File: config.mk
export PLATFORM = ihp-sg13g2
export DESIGN_NAME = fifo_write_arbiter
export DESIGN_NICKNAME = d
export VERILOG_FILES = /design/src/rtl/fifo_write_arbiter.sv
export SDC_FILE = /design/constraint.sdc
export NUM_CORES = 1
export LEC_CHECK = 0
export ABC_AREA = 0
export BUFFER_PORTS_ARGS = -buffer_cell sg13g2_buf_4
export CAP_MARGIN = 20
export CORE_MARGIN = 35
export CORE_UTILIZATION = 40
export DETAILED_ROUTE_END_ITERATION = 7
export PLACE_DENSITY = 0.74
export SYNTH_ARGS = -nofsm -noshare
export SYNTH_HDL_FRONTEND = slang
export SYNTH_SLANG_ARGS = --single-unit
File: constraint.sdc
create_clock -name clock -period 2.9 [get_ports clock]
set_input_delay 0 -clock clock [delete_from_list [all_inputs] [get_ports clock]]
set_output_delay 0 -clock clock [all_outputs]
set_load 0.02 [all_outputs]
File: src/rtl/fifo_write_arbiter.sv
// fifo_write_arbiter
//
// Shares the single write port of one synchronous fifo between NUM_REQ producers.
// Arbitration is round-robin with packet-atomic grants. The owner keeps the port
// until its req_last beat is accepted, or until MAX_BURST beats have gone through.
// Every release is followed by a one-cycle arbitration bubble in IDLE.
//
// Optional feature (macro FIFO_ARB_TIMEOUT_EN): a granted requester that holds
// req_valid low for TIMEOUT_CYCLES consecutive cycles loses its grant. abort pulses
// for one cycle when that happens. Without the macro abort is tied low and the
// grant is held indefinitely.
//
// Ports:
//   clock          in   single clock, rising edge
//   reset          in   synchronous, active-high
//   req_valid      in   [NUM_REQ]        per-requester beat valid
//   req_data       in   [NUM_REQ*WIDTH]  requester i at bits [i*WIDTH +: WIDTH]
//   req_last       in   [NUM_REQ]        final beat of a packet
//   req_ready      out  [NUM_REQ]        beat accepted when valid && ready
//   fifo_in_shift  out  fifo write strobe
//   fifo_in_data   out  [WIDTH]          fifo write data, 0 when no grant
//   fifo_in_full   in   fifo full flag, stalls the current burst
//   grant_valid    out  a requester owns the port
//   grant_id       out  [IDW]            index of the owner (holds after release)
//   burst_beats    out  [BBW]            beats accepted in the current grant
//   abort          out  one-cycle pulse when a grant is revoked by timeout

module fifo_write_arbiter #(
  parameter int unsigned WIDTH          = 8,
  parameter int unsigned NUM_REQ        = 4,
  parameter int unsigned MAX_BURST      = 16,
  parameter int unsigned TIMEOUT_CYCLES = 16,
  localparam int unsigned IDW = (NUM_REQ > 1) ? $clog2(NUM_REQ) : 1,
  localparam int unsigned BBW = $clog2(MAX_BURST + 1)
) (
  input  logic                     clock,
  input  logic                     reset,
  input  logic [NUM_REQ-1:0]       req_valid,
  input  logic [NUM_REQ*WIDTH-1:0] req_data,
  input  logic [NUM_REQ-1:0]       req_last,
  output logic [NUM_REQ-1:0]       req_ready,
  output logic                     fifo_in_shift,
  output logic [WIDTH-1:0]         fifo_in_data,
  input  logic                     fifo_in_full,
  output logic                     grant_valid,
  output logic [IDW-1:0]           grant_id,
  output logic [BBW-1:0]           burst_beats,
  output logic                     abort
);

  typedef enum logic [0:0] {
    StIdle  = 1'b0,
    StBurst = 1'b1
  } state_e;

  state_e         state_q, state_d;
  logic [IDW-1:0] grant_id_q, grant_id_d;
  logic [IDW-1:0] rr_ptr_q, rr_ptr_d;
  logic [BBW-1:0] burst_beats_q, burst_beats_d;

  logic [IDW-1:0]   winner;
  logic             found;
  logic             any_valid;
  logic             active;
  logic             sel_valid;
  logic             sel_last;
  logic [WIDTH-1:0] sel_data;
  logic             accept;
  logic             cap_hit;
  logic             release_grant;
  logic             timeout;

  // Combinational outputs are gated by reset so the port is quiet for the whole
  // reset window, not only after the first reset edge.
  assign active    = (state_q == StBurst) && !reset;
  assign any_valid = |req_valid;

  // Select the owner's request signals.
  always_comb begin
    sel_valid = 1'b0;
    sel_last  = 1'b0;
    sel_data  = '0;
    for (int unsigned i = 0; i < NUM_REQ; i++) begin
      if (grant_id_q == IDW'(i)) begin
        sel_valid = req_valid[i];
        sel_last  = req_last[i];
        sel_data  = req_data[i*WIDTH +: WIDTH];
      end
    end
  end

  // Round-robin search: first valid requester after the last winner, with wrap.
  always_comb begin
    winner = rr_ptr_q;
    found  = 1'b0;
    for (int unsigned k = 1; k <= NUM_REQ; k++) begin
      for (int unsigned j = 0; j < NUM_REQ; j++) begin
        if (!found && req_valid[j] && (j == (32'(rr_ptr_q) + k) % NUM_REQ)) begin
          found  = 1'b1;
          winner = IDW'(j);
        end
      end
    end
  end

  assign accept  = active && !fifo_in_full && sel_valid;
  // The beat being accepted now is the MAX_BURST-th of this grant.
  assign cap_hit = (32'(burst_beats_q) + 32'd1 == MAX_BURST);

  assign release_grant = (accept && (sel_last || cap_hit)) || timeout;

`ifdef FIFO_ARB_TIMEOUT_EN
  localparam int unsigned TCW = (TIMEOUT_CYCLES > 1) ? $clog2(TIMEOUT_CYCLES + 1) : 1;

  logic [TCW-1:0] idle_cnt_q, idle_cnt_d;

  // idle_cnt_q holds the number of earlier idle cycles, so the current cycle is the
  // TIMEOUT_CYCLES-th idle one when the count is one short of the limit.
  assign timeout = active && !sel_valid && (32'(idle_cnt_q) + 32'd1 == TIMEOUT_CYCLES);

  // Any cycle with valid high (stalled by full or not) restarts the count.
  always_comb begin
    idle_cnt_d = idle_cnt_q + 1'b1;
    if (!active || sel_valid || timeout) begin
      idle_cnt_d = '0;
    end
  end

  always_ff @(posedge clock) begin
    if (reset) begin
      idle_cnt_q <= '0;
    end else begin
      idle_cnt_q <= idle_cnt_d;
    end
  end
`else
  assign timeout = 1'b0;

  logic unused_timeout_cfg;
  assign unused_timeout_cfg = ^TIMEOUT_CYCLES;
`endif

  // State register.
  always_ff @(posedge clock) begin
    if (reset) begin
      state_q       <= StIdle;
      grant_id_q    <= '0;
      rr_ptr_q      <= IDW'(NUM_REQ - 1);
      burst_beats_q <= '0;
    end else begin
      state_q       <= state_d;
      grant_id_q    <= grant_id_d;
      rr_ptr_q      <= rr_ptr_d;
      burst_beats_q <= burst_beats_d;
    end
  end

  // Next-state logic.
  always_comb begin
    state_d       = state_q;
    grant_id_d    = grant_id_q;
    rr_ptr_d      = rr_ptr_q;
    burst_beats_d = burst_beats_q;
    case (state_q)
      StIdle: begin
        // req_last is deliberately ignored here; it only matters on accepted beats.
        if (any_valid) begin
          state_d       = StBurst;
          grant_id_d    = winner;
          burst_beats_d = '0;
        end
      end
      StBurst: begin
        if (release_grant) begin
          // grant_id keeps the old owner; rr_ptr remembers it for the next search.
          state_d       = StIdle;
          rr_ptr_d      = grant_id_q;
          burst_beats_d = '0;
        end else if (accept) begin
          burst_beats_d = burst_beats_q + 1'b1;
        end
      end
      default: begin
        state_d = StIdle;
      end
    endcase
  end

  // Output logic.
  always_comb begin
    grant_valid   = active;
    grant_id      = grant_id_q;
    burst_beats   = burst_beats_q;
    fifo_in_shift = accept;
    fifo_in_data  = active ? sel_data : '0;
    abort         = timeout;
    req_ready     = '0;
    for (int unsigned i = 0; i < NUM_REQ; i++) begin
      req_ready[i] = active && !fifo_in_full && (grant_id_q == IDW'(i));
    end
  end

endmodule

==> flow_results.org <==
** Run
- Max-cap check violation count :: 0

** STA
- Post-Route Skew :: 0.006518 ns
- Highest attainable clock frequency :: between 600 and 700 MHz
- Final-layout setup total negative slack :: 0 ns
- Worst Max-Slew Pin Slew :: 0.3160 ns
- Clock period minus final worst setup slack :: 1.440 ns
- The hold violation count in the final report came to 0.
- After layout, the worst path uses 49.66% of the clock period.
- Setup repair after global routing left no endpoint under its margin.
- In this run the tightest slew margin relative to its limit is 87.40%.
- Setup Viol. Count Final :: 0
- Count of final max-slew check failures :: 0
- Across all setup checks in the final design, the least slack found is 1.460 ns.
- The number of max-fanout violations in the final report was 0.

** Placed design
- Worst setup timing slack at the placement stage :: 1.465 ns
- Routability-driven placement finished with a final weighted congestion of 0.5562.
- Port buffer count :: 63
- Post-DP HPWL :: just over 5000 um

** Die
- Area of the core region :: 3832 um^2
- Io pins :: 65
- The floorplan step set the die width to 133.7 um.
- The die covers 17880 um^2.
- # rows :: 16
- Die height :: 133.7 um
- Tap insertion was completed with 0 tapcells.
- Initial core utilization :: 42.38%

** Synthesis
- The cell count after synthesis came out at 100.
- Area share of the leading cell type in the synthesized netlist :: 30.17%
- sg13g2_dfrbpq_1 takes more of the synthesized area than any other cell.
- The netlist uses 25 different library cells.
- After synthesis, the cell types taking the most area are sg13g2_dfrbpq_1 (30%), sg13g2_mux4_1 (23%), sg13g2_and2_1 (6.1%).
- Register bit count reported by yosys :: 10
- Sequential share of the synthesized area :: a little under a third
- Summing every instance area after synthesis gives ~1600 um^2.
- Syn. warnings :: 1
- Average footprint of a synthesized cell :: 16.24 um^2

** Min path
- Along the worst hold path, the cell count comes to 4.
- The tightest min-delay check is of the in -> reg type.

** Setup path
- The worst setup path is launched from a flop.
- Arrival time at the worst endpoint :: 1.49 ns
- Endpoint type of the worst setup path :: flop
- The number of cells on the worst reg-to-reg path is 6.
- Cell at the slowest stage of the critical path :: sg13g2_dfrbpq_1
- Traced cell by cell, the critical path runs through mux4_1 > nand3_1 > inv_2 > o21ai_1 > mux2_1 > or2_1.
- For this run, the slowest stage of the critical path takes 0.38 ns.
- Largest fanout on the critical path :: 8
- For the worst setup path, the data required time is just under 3 ns.
- Classification of the worst setup path :: reg -> reg

** Power
- Leakage power figure :: 0.09848 uW
- Power spread over the standard cell area amounts to 136.2 nW/um^2.
- VDD IR-drop max :: 0.001672 V

** Cells and area
- # fillers :: between 200 and 250
- 0 antenna diodes ended up in the layout.
- In the final layout, flip-flops and latches occupy approximately 490 um^2.
- The final layout contains ~220 nets.
- Multi-input gate area :: 996.1 um^2
- From synthesis to final layout, the design area changed by 59.11%.
- Of the cells placed in the final design, the portion with a size suffix greater than 1 is 38.51%.

** Status
- The flow ran to the end, and the final reports show no timing, DRC or antenna violations.

** Clocking
- After clock tree synthesis, the flow added hold-fix buffers numbering 0.
- CTS tree :: done
- Max Root-Sink Buffers :: 2
- At the later pin of the worst-skew pair, clock insertion delay measures about 0.16 ns.
- Clock tree synthesis found a total of 10 sinks.
- CTS root buf :: sg13g2_buf_2
- CTS built an H-tree with a depth of 1.
- Post-CTS timing repair inserted 0 buffers for setup.
- Clock-pin slew of the registers on the worst-case setup and hold paths :: 0.06 ns
- The number of clock buffers added by TritonCTS is 3.
- Once the clock tree was built, the resizer swapped 0 gates to a different size.

** GRT
- Remaining global-route overflow :: 0
- Entering global routing, the biggest net connects 9 pins.
- The first global-routing pass estimated 7956 um of wire.
- Number of antenna violations at the first check in global routing :: 0
- Across every metal layer, demand over resource in global routing totals between 4 and 5%.
- Vias in the first global route :: 968

** Detailed routing
- The detailed router placed about 950 vias in this run.
- The detail route stage leaves a number of antenna-violating nets equal to 0.
- For this block, the initial DRC count from the detailed router was 39.
- Iteration count of the initial detailed-routing pass :: 4
- Final WL :: approximately 5700 um
- Drt drc :: 0
- Post-detailed-route via-to-cell ratio :: approximately 5.4
- Wirelength per Cell :: 32.54 um
==> critical path: cells and delay by family, from the launching register on <==
family,cells,cell delay (ns)
AO/OA/AOI/OAI,1,0.17
buffers and inverters,1,0.08
flip-flops,1,0.38
multiplexers,2,0.40
AND/OR/NAND/NOR,2,0.31
==> path summary, 6_finish.rpt <==
kind / start / endpoint / slack (ns)
setup / recovery: grant_id[1]$_SDFFE_PP0P_ / rr_ptr_q[0]$_SDFFE_PP1P_ / 1.46
hold / removal: req_valid[2] / grant_id[0]$_SDFFE_PP0P_ / 0.11
setup reg to reg: grant_id[1]$_SDFFE_PP0P_ / rr_ptr_q[0]$_SDFFE_PP1P_ / 1.46
hold reg to reg: burst_beats[4]$_SDFFE_PP0P_ / burst_beats[4]$_SDFFE_PP0P_ / 0.31
==> per-stage QoR <==
| stage | power, uW | util [%] | hold slack, ns | instances | cell area [um^2] |
|---|---|---|---|---|---|
| floorplan | 254.5 | - | 0.05278 | 109 | 1689 |
| global placement | 304.1 | 66.71 | 0.1999 | 171 | 2556 |
| detailed placement | 305.9 | 66.71 | 0.2032 | 171 | 2556 |
| CTS | 355.2 | 67.42 | 0.1108 | 174 | 2584 |
| global route | 366.0 | 67.42 | 0.1331 | 174 | 2584 |
| finish | 351.8 | 67.42 | 0.1119 | 174 | 2584 |
==> metal layers <==
layer / routed length [um] / track usage, % / vias up
Metal5: 0 / 0 / -
Metal3: 2196 / 5.862 / 0
Metal1: - / - / 518
Metal2: 3466 / 11.69 / 428
Metal4: 0 / 0 / 0
==> cell type report <==
type | instances | area share [%]
multi-input cells | 75 | 38.55
tie cells | 11 | 3.090
clock buffers | 3 | 1.053
repair buffers | 68 | 36.80
inverters | 7 | 1.545
flip-flops and latches | 10 | 18.96
==> placed cells by master, fill, tap and decap left out, drive strengths merged <==
cell type	netlist	final
or3	2	2
buf	6	71
nor4	2	2
nor3	2	2
mux4	10	10
nand3	4	4
a22oi	4	4
o21ai	6	6
nand4	1	1
mux2	3	3
tiehi	1	10
nand2b	4	4
nor2	12	12
tielo	1	1
nand2	2	2
dfrbpq	10	10
nand3b	1	1
and2	11	11
or2	1	1
nor2b	2	2
a21oi	8	8
inv	7	7
==> logic make-up (layout without fill, tap and decap cells) <==
group	Yosys count	in the layout	share of synthesized area [%]
AOI/OAI and AO/OA	18	18	10.49
buffers and inverters	13	78	7.598
DFF	10	10	30.17
muxes	13	13	26.82
other	2	11	0.8939
and+or+nand+nor	44	44	24.02
==> state kept, by name (all words and copies together), names as in the netlist <==
name,cells
state_q,1
rr_ptr_q,2
burst_beats,5
grant_id,2
==> power by group <==
part | total, uW | internal, uW | switching (uW)
Combinational | 109 | 69.6 | 39.4
Sequential | 193 | 187 | 6.08
Clock | 49.9 | 20.6 | 29.2
Total | 352 | 277 | 74.7
==> cell usage after synthesis (all sizes together) <==
library cell  instances
buf                   6
nand2                 2
a22oi                 4
mux4                 10
nand3b                1
and2                 11
nor2                 12
nand3                 4
o21ai                 6
mux2                  3
tiehi                 1
nand2b                4
or2                   1
a21oi                 8
nand4                 1
dfrbpq               10
inv                   7
nor2b                 2
nor3                  2
tielo                 1
nor4                  2
or3                   2
Note: power is estimated with default switching activity, not from simulation.
